**src/rtl/development_action_pkg.sv**
```systemverilog
// Shared definitions for the development action sequencer: action/emotion bit indices,
// sequencer state encoding and the per-stage action permission mask.
package development_action_pkg;

  typedef enum int unsigned {
    ActSleep   = 0,
    ActEat     = 1,
    ActCry     = 2,
    ActPlay    = 3,
    ActExplore = 4,
    ActSpeak   = 5,
    ActLearn   = 6,
    ActRest    = 7
  } act_idx_e;

  localparam logic [7:0] ACT_REST = 8'h80;

  typedef enum int unsigned {
    EmoTired      = 0,
    EmoHungry     = 1,
    EmoDistressed = 2,
    EmoHappy      = 3,
    EmoCurious    = 4,
    EmoSocial     = 5,
    EmoFocused    = 6,
    EmoReserved   = 7
  } emo_idx_e;

  typedef enum logic [1:0] {
    StIdle,
    StActive,
    StCooldown
  } state_e;

  // Actions a given development stage is allowed to perform, bits [6:0].
  function automatic logic [6:0] stage_mask(input logic [1:0] stage);
    logic [6:0] mask;
    mask = 7'b0000111;
    unique case (stage)
      2'd0:    mask = 7'b0000111;
      2'd1:    mask = 7'b0001111;
      2'd2:    mask = 7'b0111111;
      default: mask = 7'b1111111;
    endcase
    return mask;
  endfunction

endpackage

```
**src/rtl/development_action_arbiter.sv**
```systemverilog
// One-hot arbiter over the seven action requests. Fixed priority (lowest index wins) by default;
// define ACTION_RR_EN for a round-robin search starting after the last granted index.
module action_arbiter
  import development_action_pkg::*;
(
`ifdef ACTION_RR_EN
  input  logic       i_clk,
  input  logic       i_rst,
  input  logic       i_grant_en,
`endif
  input  logic [6:0] i_req,
  output logic [6:0] o_grant
);

`ifdef ACTION_RR_EN
  logic [2:0] r_ptr;
  logic [2:0] w_idx;
  logic [2:0] w_pos;
  logic       w_found;

  // Search pointer+1 .. pointer+7 modulo 7, so index 6 wraps back to 0.
  always_comb begin
    o_grant = '0;
    w_idx   = r_ptr;
    w_pos   = '0;
    w_found = 1'b0;
    for (int k = 1; k <= 7; k++) begin
      w_pos = 3'((32'(r_ptr) + 32'(k)) % 32'd7);
      if (!w_found && i_req[w_pos]) begin
        o_grant[w_pos] = 1'b1;
        w_idx          = w_pos;
        w_found        = 1'b1;
      end
    end
  end

  always_ff @(posedge i_clk or posedge i_rst) begin
    if (i_rst) begin
      r_ptr <= 3'd6;
    end else if (i_grant_en) begin
      r_ptr <= w_idx;
    end
  end
`else
  // Isolate the lowest set request bit.
  always_comb begin
    o_grant = i_req & (~i_req + 7'd1);
  end
`endif

endmodule

```
**src/rtl/development_action_sequencer.sv**
```systemverilog
// Turns emotional drive flags into a timed one-hot action with a stage-scaled duration and a
// fixed REST cooldown. Optional macro ACTION_RR_EN selects a round-robin arbiter.
module development_action_sequencer
  import development_action_pkg::*;
#(
  parameter int unsigned DUR_BASE = 8,
  parameter int unsigned COOLDOWN = 4,
  parameter int unsigned CNT_W    = 8
) (
  input  logic        clk,
  input  logic        rst,
  input  logic [1:0]  development_stage,
  input  logic [7:0]  emotional_state,
  input  logic [15:0] stimuli,
  output logic [7:0]  action,
  output logic        action_done,
  output logic        action_abort,
  output logic        busy
);

  state_e             r_state;
  state_e             w_state_d;
  logic [7:0]         r_action;
  logic [7:0]         w_action_d;
  logic [CNT_W-1:0]   r_cnt;
  logic [CNT_W-1:0]   w_cnt_d;
  logic               r_done;
  logic               w_done_d;
  logic               r_abort;
  logic               w_abort_d;

  logic [6:0]         w_mask;
  logic [6:0]         w_req;
  logic [6:0]         w_grant;
  logic               w_req_any;
  logic               w_abort_cond;
  logic               w_cnt_zero;
  logic [CNT_W-1:0]   w_dur_load;
  logic [CNT_W-1:0]   w_cd_load;
  logic               w_unused;

  assign w_mask    = stage_mask(development_stage);
  assign w_req     = emotional_state[EmoFocused:EmoTired] & w_mask;
  assign w_req_any = |w_req;
  assign w_unused  = ^{emotional_state[EmoReserved], stimuli[7:0]};

  assign w_cnt_zero = (r_cnt == '0);
  assign w_dur_load = CNT_W'(DUR_BASE * (32'(development_stage) + 32'd1) - 32'd1);
  assign w_cd_load  = CNT_W'(COOLDOWN - 32'd1);

  // CRY is immune to disturbances; a stage drop that revokes the running action always aborts.
  assign w_abort_cond = ((|stimuli[15:8]) && !r_action[ActCry]) ||
                        ((r_action[ActLearn:ActSleep] & w_mask) == '0);

`ifdef ACTION_RR_EN
  logic w_grant_en;
  assign w_grant_en = (r_state == StIdle) && w_req_any;
`endif

  action_arbiter u_arbiter (
`ifdef ACTION_RR_EN
    .i_clk      (clk),
    .i_rst      (rst),
    .i_grant_en (w_grant_en),
`endif
    .i_req      (w_req),
    .o_grant    (w_grant)
  );

  always_ff @(posedge clk or posedge rst) begin
    if (rst) begin
      r_state  <= StIdle;
      r_action <= ACT_REST;
      r_cnt    <= '0;
      r_done   <= 1'b0;
      r_abort  <= 1'b0;
    end else begin
      r_state  <= w_state_d;
      r_action <= w_action_d;
      r_cnt    <= w_cnt_d;
      r_done   <= w_done_d;
      r_abort  <= w_abort_d;
    end
  end

  always_comb begin
    w_state_d = r_state;
    unique case (r_state)
      StIdle: begin
        if (w_req_any) begin
          w_state_d = StActive;
        end
      end
      StActive: begin
        if (w_abort_cond || w_cnt_zero) begin
          w_state_d = StCooldown;
        end
      end
      StCooldown: begin
        if (w_cnt_zero) begin
          w_state_d = StIdle;
        end
      end
      default: w_state_d = StIdle;
    endcase
  end

  // Abort is tested before the final-cycle done so the two pulses never coincide.
  always_comb begin
    w_action_d = r_action;
    w_cnt_d    = r_cnt;
    w_done_d   = 1'b0;
    w_abort_d  = 1'b0;
    unique case (r_state)
      StIdle: begin
        w_action_d = ACT_REST;
        if (w_req_any) begin
          w_action_d = {1'b0, w_grant};
          w_cnt_d    = w_dur_load;
        end
      end
      StActive: begin
        if (w_abort_cond) begin
          w_action_d = ACT_REST;
          w_abort_d  = 1'b1;
          w_cnt_d    = w_cd_load;
        end else if (w_cnt_zero) begin
          w_action_d = ACT_REST;
          w_done_d   = 1'b1;
          w_cnt_d    = w_cd_load;
        end else begin
          w_cnt_d = r_cnt - CNT_W'(1);
        end
      end
      StCooldown: begin
        w_action_d = ACT_REST;
        if (!w_cnt_zero) begin
          w_cnt_d = r_cnt - CNT_W'(1);
        end
      end
      default: begin
        w_action_d = ACT_REST;
        w_cnt_d    = '0;
      end
    endcase
  end

  always_comb begin
    action       = r_action;
    action_done  = r_done;
    action_abort = r_abort;
    busy         = (r_state != StIdle);
  end

endmodule
```
**config.mk**
```make
export PLATFORM = asap7
export DESIGN_NAME = development_action_sequencer
export DESIGN_NICKNAME = d
export VERILOG_FILES = /design/src/rtl/development_action_pkg.sv /design/src/rtl/development_action_arbiter.sv /design/src/rtl/development_action_sequencer.sv
export SDC_FILE = /design/constraint.sdc
export NUM_CORES = 1
export LEC_CHECK = 0
export BUFFER_PORTS_ARGS = -buffer_cell BUFx3_ASAP7_75t_R
export CAP_MARGIN = 0
export CELL_PAD_IN_SITES_DETAIL_PLACEMENT = 1
export CELL_PAD_IN_SITES_GLOBAL_PLACEMENT = 2
export CORE_UTILIZATION = 35
export CORNER = BC
export CTS_BUF_LIST = BUFx2_ASAP7_75t_R
export CTS_CLUSTER_DIAMETER = 30
export DETAILED_ROUTE_END_ITERATION = 6
export PLACE_DENSITY = 0.89
export SETUP_SLACK_MARGIN = 10.0
export SLEW_MARGIN = 15
export SYNTH_ARGS = -nofsm -noshare
export SYNTH_HDL_FRONTEND = slang
export SYNTH_HIERARCHICAL = 1
export SYNTH_MINIMUM_KEEP_SIZE = 0
export SYNTH_SLANG_ARGS = --single-unit
```
**constraint.sdc**
```tcl
# times in ps, capacitances in fF
create_clock -name clk -period 280 [get_ports clk]
set_input_delay 28 -clock clk [delete_from_list [all_inputs] [get_ports clk]]
set_output_delay 28 -clock clk [all_outputs]
set_load 5 [all_outputs]
```
==> results of run 1 <==
[power breakdown]
part	switching, mW	internal [mW]	total [mW]
Clock	0.0345	0.0158	0.0504
Combinational	0.150	0.159	0.309
Sequential	0.0375	0.128	0.165
[registers in the layout (all words and copies together) (netlist names)]
| register | count |
|---|---|
| action_abort | 1 |
| action | 8 |
| r_state | 2 |
| r_cnt | 8 |
| action_done | 1 |
[critical path, delay by kind of cell (launching register included)]
kind / cells / cell delay [ps]
AO/OA/AOI/OAI: 1 / 27
AND/OR/NAND/NOR: 5 / 146
flip-flops: 1 / 58
[stage by stage]
step	area [sq um]	worst slack, ps
after floorplan	19.39	71.83
after global placement	23.18	49.00
after detailed placement	23.18	48.72
after CTS	23.46	47.15
after global routing	23.46	39.60
final	23.46	45.53
[synthesized netlist by cell type]
cell and count:
NAND2x1 6, OAI21x1 1, OA211x2 6, OA21x2 13
OA31x2 1, OR3x1 3, OA22x2 1, BUFx2 2
AND2x2 6, OR3x2 1, NOR3x2 1, AND5x2 1
NOR2x1 5, XNOR2x2 1, INVx1 26, AND3x1 7
DFFASRHQNx1 20, AND4x2 4, BUFx3 1, NOR2x2 1
BUFx4f 1, OA222x2 1, OR2x2 5, TIEHIx1 1
AO22x1 7, AOI21x1 5, AO21x1 8, OR4x1 3
[per-layer routing]
layer | vias up | part of all wire | track usage
M7 | - | 0 | 0
M5 | 0 | 0.052 | 0.02811
M2 | 788 | 0.34 | 0.1092
M3 | 68 | 0.52 | 0.1285
M4 | 18 | 0.090 | 0.02266
M6 | 0 | 0 | 0
M1 | 549 | - | -
[path summary, 6_finish.rpt]
kind | start | to | slack (ps) | depth (start not counted)
max | r_cnt[0] | r_cnt[3] | 46 | 6
min | emotional_state[0] | action[0] | 5 | 2
max reg2reg | r_cnt[0] | r_cnt[3] | 46 | 6
min reg2reg | r_cnt[7] | r_cnt[7] | 39 | 1
max in group asynchronous | rst | action[7] | 212 | 2
min in group asynchronous | rst | action[0] | 19 | 2
[cell families (layout without fill, tap and decap cells)]
| family | Yosys count | in the layout |
|---|---|---|
| xor+xnor | 1 | 1 |
| compound gates | 43 | 43 |
| simple gates | 43 | 43 |
| buf+inv | 30 | 60 |
| other cells | 1 | 20 |
| flops | 20 | 20 |
[layout make-up]
| type | instances | area (sq um) | area share |
|---|---|---|---|
| clock buffers | 3 | 0.2187 | 0.009323 |
| clock inverters | 1 | 0.05832 | 0.002486 |
| inverters | 26 | 1.137 | 0.04848 |
| multi-input cells | 87 | 9.448 | 0.4027 |
| flip-flops and latches | 20 | 7.582 | 0.3232 |
| well taps | 52 | 1.516 | 0.06464 |
| tie cells | 20 | 0.8748 | 0.03729 |
| repair buffers | 30 | 2.624 | 0.1119 |
==> reports/qor.yml, run 1 <==
critical_path:
  end_kind: "flip-flop"
  cp.arrival_ps: 268
  required_ps: 314
  start_kind: "flip-flop"
  crit_chain: "AND4x2 -> AND5x2 -> OR2x2 -> NOR3x2 -> OR3x1 -> OA211x2"
  slowest_delay_ps: 58
  critPathSlowestCell: "DFFASRHQNx1"
  cp_max_fo: 12
  path_class: "reg -> reg"
sta:
  max_slew_margin: 0.6076
  tightest_slew_ps: 125.6
  max_freq_mhz: 4265
  hold_slack_ps: 4.744
  drv_slew: 0
  finalSetupTns_ps: 0
  post-route-min-period_ps: 234.5
  fin_worst_skew_ps: 3.098
  setup_viol: 0
  period_share: 0.8374
  rsz0062_at_grt: "no"
  hold_viol_final: 0
final_layout:
  drive_gt1_frac: 0.4064
  final_util: 0.4618
  finalNonFillerCells: 239
  fillers: 354
  num_antenna_cells: 0
  layout_common_cells: "BUFx3, INVx1, DFFASRHQNx1, TIEHIx1, OA21x2"
  final_net_count: 216
  syn2layout_area_growth_pct: 26.40
  final_common_cell: "BUFx3"
grt:
  grt_max_degree: 21
  overflow: 0
  grt_pass1_vias: 1570
  grt_usage: 0.05941
  grt_pass1_wl_um: 666
power:
  p_leak_nw: 11.37
  p_total_mw: 0.5245
  powerDensity_nw_per_um2: 22360
  irDropWorstVdd_mv: 3.274
synth:
  synth-seq-cells: 20
  synth-simple-area-share: 0.2372
  synth_cells: 138
  synth_top_area_frac: 0.4085
  synth_top_area_cell: "DFFASRHQNx1"
  seq_area_frac_synth: 0.4085
  ys_warn_count: 33
  synth_comb_area_leader: "compound AO/OA/AOI/OAI gates"
  synthXorXnorAreaFrac: 0.008641
  synth_area_per_cell_sq_um: 0.1345
  synthesis.area_sq_um: 18.56
  synth_cell_types: 28
  synth_fa_ha_area_frac: 0
  synth_compound_area_frac: 0.2632
  yosys-top-cells-area: "DFFASRHQNx1, OA21x2, INVx1, AO22x1, AO21x1"
drt:
  vias: 1423
  routed_wirelength_um: 388
  drc_errors: 0
  routedWlPerCell_um: 1.623
  route.m4.wl_um: 35
  via_per_inst: 5.954
  antenna_left: 0
  first_iter_violations: 14
  wl_m3_um: 201
  drt-m2-wl_um: 131
  drtPass1Iterations: 4
cts:
  postCtsSetupRepairBufs: 0
  path_clk_slew_ps: 26
  clock-root-buffer: "BUFx2"
  cts_resized: 0
  cts_max_level: 1
  clock_sinks: 20
  insertion_delay_ps: 35
  cts_tree: "done"
  clockBufferDepth: 2
  cts_inserted_buffers: 3
  hold_buffers: 0
floorplan:
  start_util: 0.3654
  die_w_um: 9.282
  die_y_um: 9.282
  core_sq_um: 50.80
  rows: 26
  io_pins: 39
  die_area_sq_um: 86.16
outcome:
  status: "completed"
min_path:
  hold_path.class: "in -> reg"
placed_design:
  routabilityCongestion: 0.4972
  dp_hpwl_um: 323.8
  io_buffers: 29
  dp_cells: 235
job:
  maxCapViolations: 0
(Power assumes the default switching activity.)
==> run 2, diff against run 1 <==
--- a/config.mk
+++ b/config.mk
@@ -5,6 +5,7 @@
 export SDC_FILE = /design/constraint.sdc
 export NUM_CORES = 1
 export LEC_CHECK = 0
+export ABC_AREA = 1
 export BUFFER_PORTS_ARGS = -buffer_cell BUFx3_ASAP7_75t_R
 export CAP_MARGIN = 0
 export CELL_PAD_IN_SITES_DETAIL_PLACEMENT = 1
@@ -14,7 +15,7 @@
 export CTS_BUF_LIST = BUFx2_ASAP7_75t_R
 export CTS_CLUSTER_DIAMETER = 30
 export DETAILED_ROUTE_END_ITERATION = 6
-export PLACE_DENSITY = 0.89
+export PLACE_DENSITY = 0.88
 export SETUP_SLACK_MARGIN = 10.0
 export SLEW_MARGIN = 15
 export SYNTH_ARGS = -nofsm -noshare
==> constraint.sdc (replaced) <==
# times in ps, capacitances in fF
create_clock -name clk -period 230 [get_ports clk]
set_input_delay 23 -clock clk [delete_from_list [all_inputs] [get_ports clk]]
set_output_delay 23 -clock clk [all_outputs]
set_load 5 [all_outputs]
==> reports/qor.yml, run 2 <==
final_layout:
  stdcell_area_sq_um: 27.02  # was 23.46 sq um
  syn2layout_area_growth_pct: 25.37  # was 26.40%
  final_net_count: 253  # was 216
  layout_common_cells: "INVx1, BUFx3, NOR2x1"  # was BUFx3, INVx1, DFFASRHQNx1, TIEHIx1, OA21x2
  finalNonFillerCells: 280  # was 239
  num_antenna_cells: 0  # unchanged
  drive_gt1_frac: 0.3214  # was 0.4064
  final_common_cell: "INVx1"  # was BUFx3
  fillers: 416  # was 354
critical_path:
  required_ps: 262  # was 314 ps
  critPathSlowestCell: "DFFASRHQNx1"  # unchanged
  end_kind: "flip-flop"  # unchanged
  cp_max_fo: 7  # was 12
  start_kind: "flip-flop"  # unchanged
  cp.arrival_ps: 235  # was 268 ps
  path_common_cell: "NAND2x2"
  path_class: "reg -> reg"  # unchanged
  slowest_delay_ps: 57  # was 58 ps
  crit_chain: "NAND2x2 -> NOR2x2 -> NAND3x2 -> INVx2 -> NAND2x2 -> NAND2x2 -> NAND2x1 -> OAI21x1"  # was AND4x2 -> AND5x2 -> OR2x2 -> NOR3x2 -> OR3x1 -> OA211x2
sta:
  period_share: 0.8845  # was 0.8374
  drv_slew: 0  # unchanged
  finalSetupTns_ps: 0  # unchanged
  tightest_slew_ps: 53.06  # was 125.6 ps
  setup_viol: 0  # unchanged
  hold_viol_final: 0  # unchanged
  fin_worst_skew_ps: 2.855  # was 3.098 ps
  max_slew_margin: 0.8342  # was 0.6076
  rsz0062_at_grt: "no"  # unchanged
  hold_slack_ps: 2.594  # was 4.744 ps
  post-route-min-period_ps: 203.4  # was 234.5 ps
  max_freq_mhz: 4915  # was 4265 MHz
placed_design:
  io_buffers: 29  # unchanged
  routabilityCongestion: 0.5230  # was 0.4972
  dp_cells: 275  # was 235
  dp_hpwl_um: 319.3  # was 323.8 um
  dpl-instance-area_sq_um: 26.65  # was 23.18 sq um
cts:
  cts_resized: 0  # unchanged
  path_clk_slew_ps: 27  # was 26 ps
  insertion_delay_ps: 35  # about the same
  cts_inserted_buffers: 3  # unchanged
  cts_max_level: 1  # unchanged
  clock_sinks: 20  # unchanged
  clockBufferDepth: 2  # unchanged
  clock-root-buffer: "BUFx2"  # unchanged
  cts_tree: "done"  # unchanged
floorplan:
  io_pins: 39  # unchanged
  start_util: 0.3666  # was 0.3654
  rows: 28  # was 26
  die_area_sq_um: 96.94  # was 86.16 sq um
  die_y_um: 9.846  # was 9.282 um
  core_sq_um: 58.79  # was 50.80 sq um
  die_w_um: 9.846  # was 9.282 um
drt:
  antenna_left: 0  # unchanged
  routed_wirelength_um: 373  # was 388 um
  drtPass1Iterations: 2  # was 4
  vias: 1437  # was 1,423
  drt-m2-wl_um: 139  # was 131 um
  drc_errors: 0  # unchanged
  routedWlPerCell_um: 1.332  # was 1.623 um
  first_iter_violations: 15  # was 14
  wl_m3_um: 191  # was 201 um
  routed.top_layer: "M5"  # unchanged
  via_per_inst: 5.132  # was 5.954
  route.m4.wl_um: 19  # was 35 um
grt:
  grt_usage: 0.05106  # was 0.05941
  overflow: 0  # unchanged
  grt_max_degree: 21  # unchanged
  grt_pass1_vias: 1517  # was 1,570
  grt_pass1_wl_um: 643  # was 666 um
synth:
  ys_warn_count: 33  # unchanged
  synth_ff_type: "DFFASRHQNx1"  # unchanged
  synth_cell_types: 24  # was 28
  synth-seq-cells: 20  # unchanged
  synth_top_area_frac: 0.3518  # was 0.4085
  synth_top_area_cell: "DFFASRHQNx1"  # unchanged
  synthTopCellsByCount: "INVx1, NOR2x1, DFFASRHQNx1, NAND2x1, AOI21x1"  # was INVx1, DFFASRHQNx1, OA21x2, AO21x1
  async_reset_ff_frac: 1.000  # unchanged
  yosys-top-cells-area: "DFFASRHQNx1, NOR2x1, INVx1, AOI21x1, NAND2x1"  # was DFFASRHQNx1, OA21x2, INVx1, AO22x1, AO21x1
  synthesis.area_sq_um: 21.55  # was 18.56 sq um
  synth_cells: 170  # was 138
  synth_area_per_cell_sq_um: 0.1268  # was 0.1345 sq um
  yosysMostFrequentCell: "INVx1"  # unchanged
  seq_area_frac_synth: 0.3518  # was 0.4085
power:
  irDropWorstVdd_mv: 3.680  # was 3.274 mV
  p_leak_nw: 13.79  # was 11.37 nW
  powerDensity_nw_per_um2: 21270  # was 22,360 nW/um^2
  p_total_mw: 0.5747  # was 0.5245 mW
job:
  maxCapViolations: 0  # unchanged
outcome:
  status: "completed"  # unchanged
min_path:
  hold_path.class: "in -> async"  # was in -> reg
run 2: cell types whose count changed after synthesis, moves of 6 or more:
cell / previous run / this run
AO22x1: 7 / 1
INVx1: 26 / 35
AOI21x1: 5 / 13
OAI21x1: 1 / 7
NOR2x1: 5 / 24
NAND2x1: 6 / 15
OA21x2: 13 / 4
OA211x2: 6 / 0
NAND2x2: 0 / 7
OAI22x1: 0 / 7
run 2: cell families (layout without fill, tap and decap cells):
| kind of cell | Yosys count | after routing | share of synthesized area |
|---|---|---|---|
| AOI/OAI and AO/OA | 38 | 38 | 0.2104 |
| other | 1 | 20 | 0.002030 |
| buffers and inverters | 40 | 75 | 0.08525 |
| and+or+nand+nor | 67 | 67 | 0.3207 |
| DFF | 20 | 20 | 0.3518 |
| xor gates and xnor gates | 4 | 4 | 0.02977 |
run 2: critical path, delay by kind of cell, from the launching register on:
family / cells / cell delay (ps)
flops: 1 / 57
buf+inv: 1 / 13
simple gates: 6 / 115
compound gates: 1 / 9
run 2: cell type report:
class,count,area (sq um),share of cell area
Sequential cell,20,7.582,0.2806
Tie cell,20,0.8748,0.03238
Tap cell,56,1.633,0.06044
Inverter,39,1.764,0.06530
Multi-Input combinational cell,109,12.09,0.4474
Timing Repair Buffer,32,2.785,0.1031
Clock inverter,1,0.07290,0.002698
Clock buffer,3,0.2187,0.008095
run 2: power by group:
part | switching (mW) | total, mW | internal, mW
sequential | 0.0339 | 0.182 | 0.148
clock | 0.0432 | 0.0635 | 0.0203
combinational | 0.198 | 0.329 | 0.131
run 2: what timing repair did:
item,4_1_cts,5_1_grt
hold buffers,1,0
hold endpoints to repair,1,0
setup buffers,0,0
run 2: through the flow:
stage                 util  setup slack [ps]
global route        0.4596             18.09
CTS                 0.4596             26.98
global placement    0.4534             33.10
finish              0.4596             26.56
floorplan                -             45.32
detailed placement  0.4534             30.95
run 2: final timing paths:
kind / from / end / slack (ps) / cells after the start
max: r_cnt[0] / r_cnt[7] / 27 / 8
min: rst / r_cnt[1] / 3 / 3
max reg2reg: r_cnt[0] / r_cnt[7] / 27 / 8
min reg2reg: action[3] / action[3] / 42 / 1
max in group asynchronous: rst / action[7] / 197 / 3
min in group clk: emotional_state[1] / action[1] / 10 / 5
run 2: per-layer routing:
layer / global-route usage / up-vias
M7: 0 / -
M6: 0 / 0
M5: 0.02602 / 0
M4: 0.01373 / 23
M3: 0.1052 / 49
M2: 0.1036 / 756
M1: - / 609
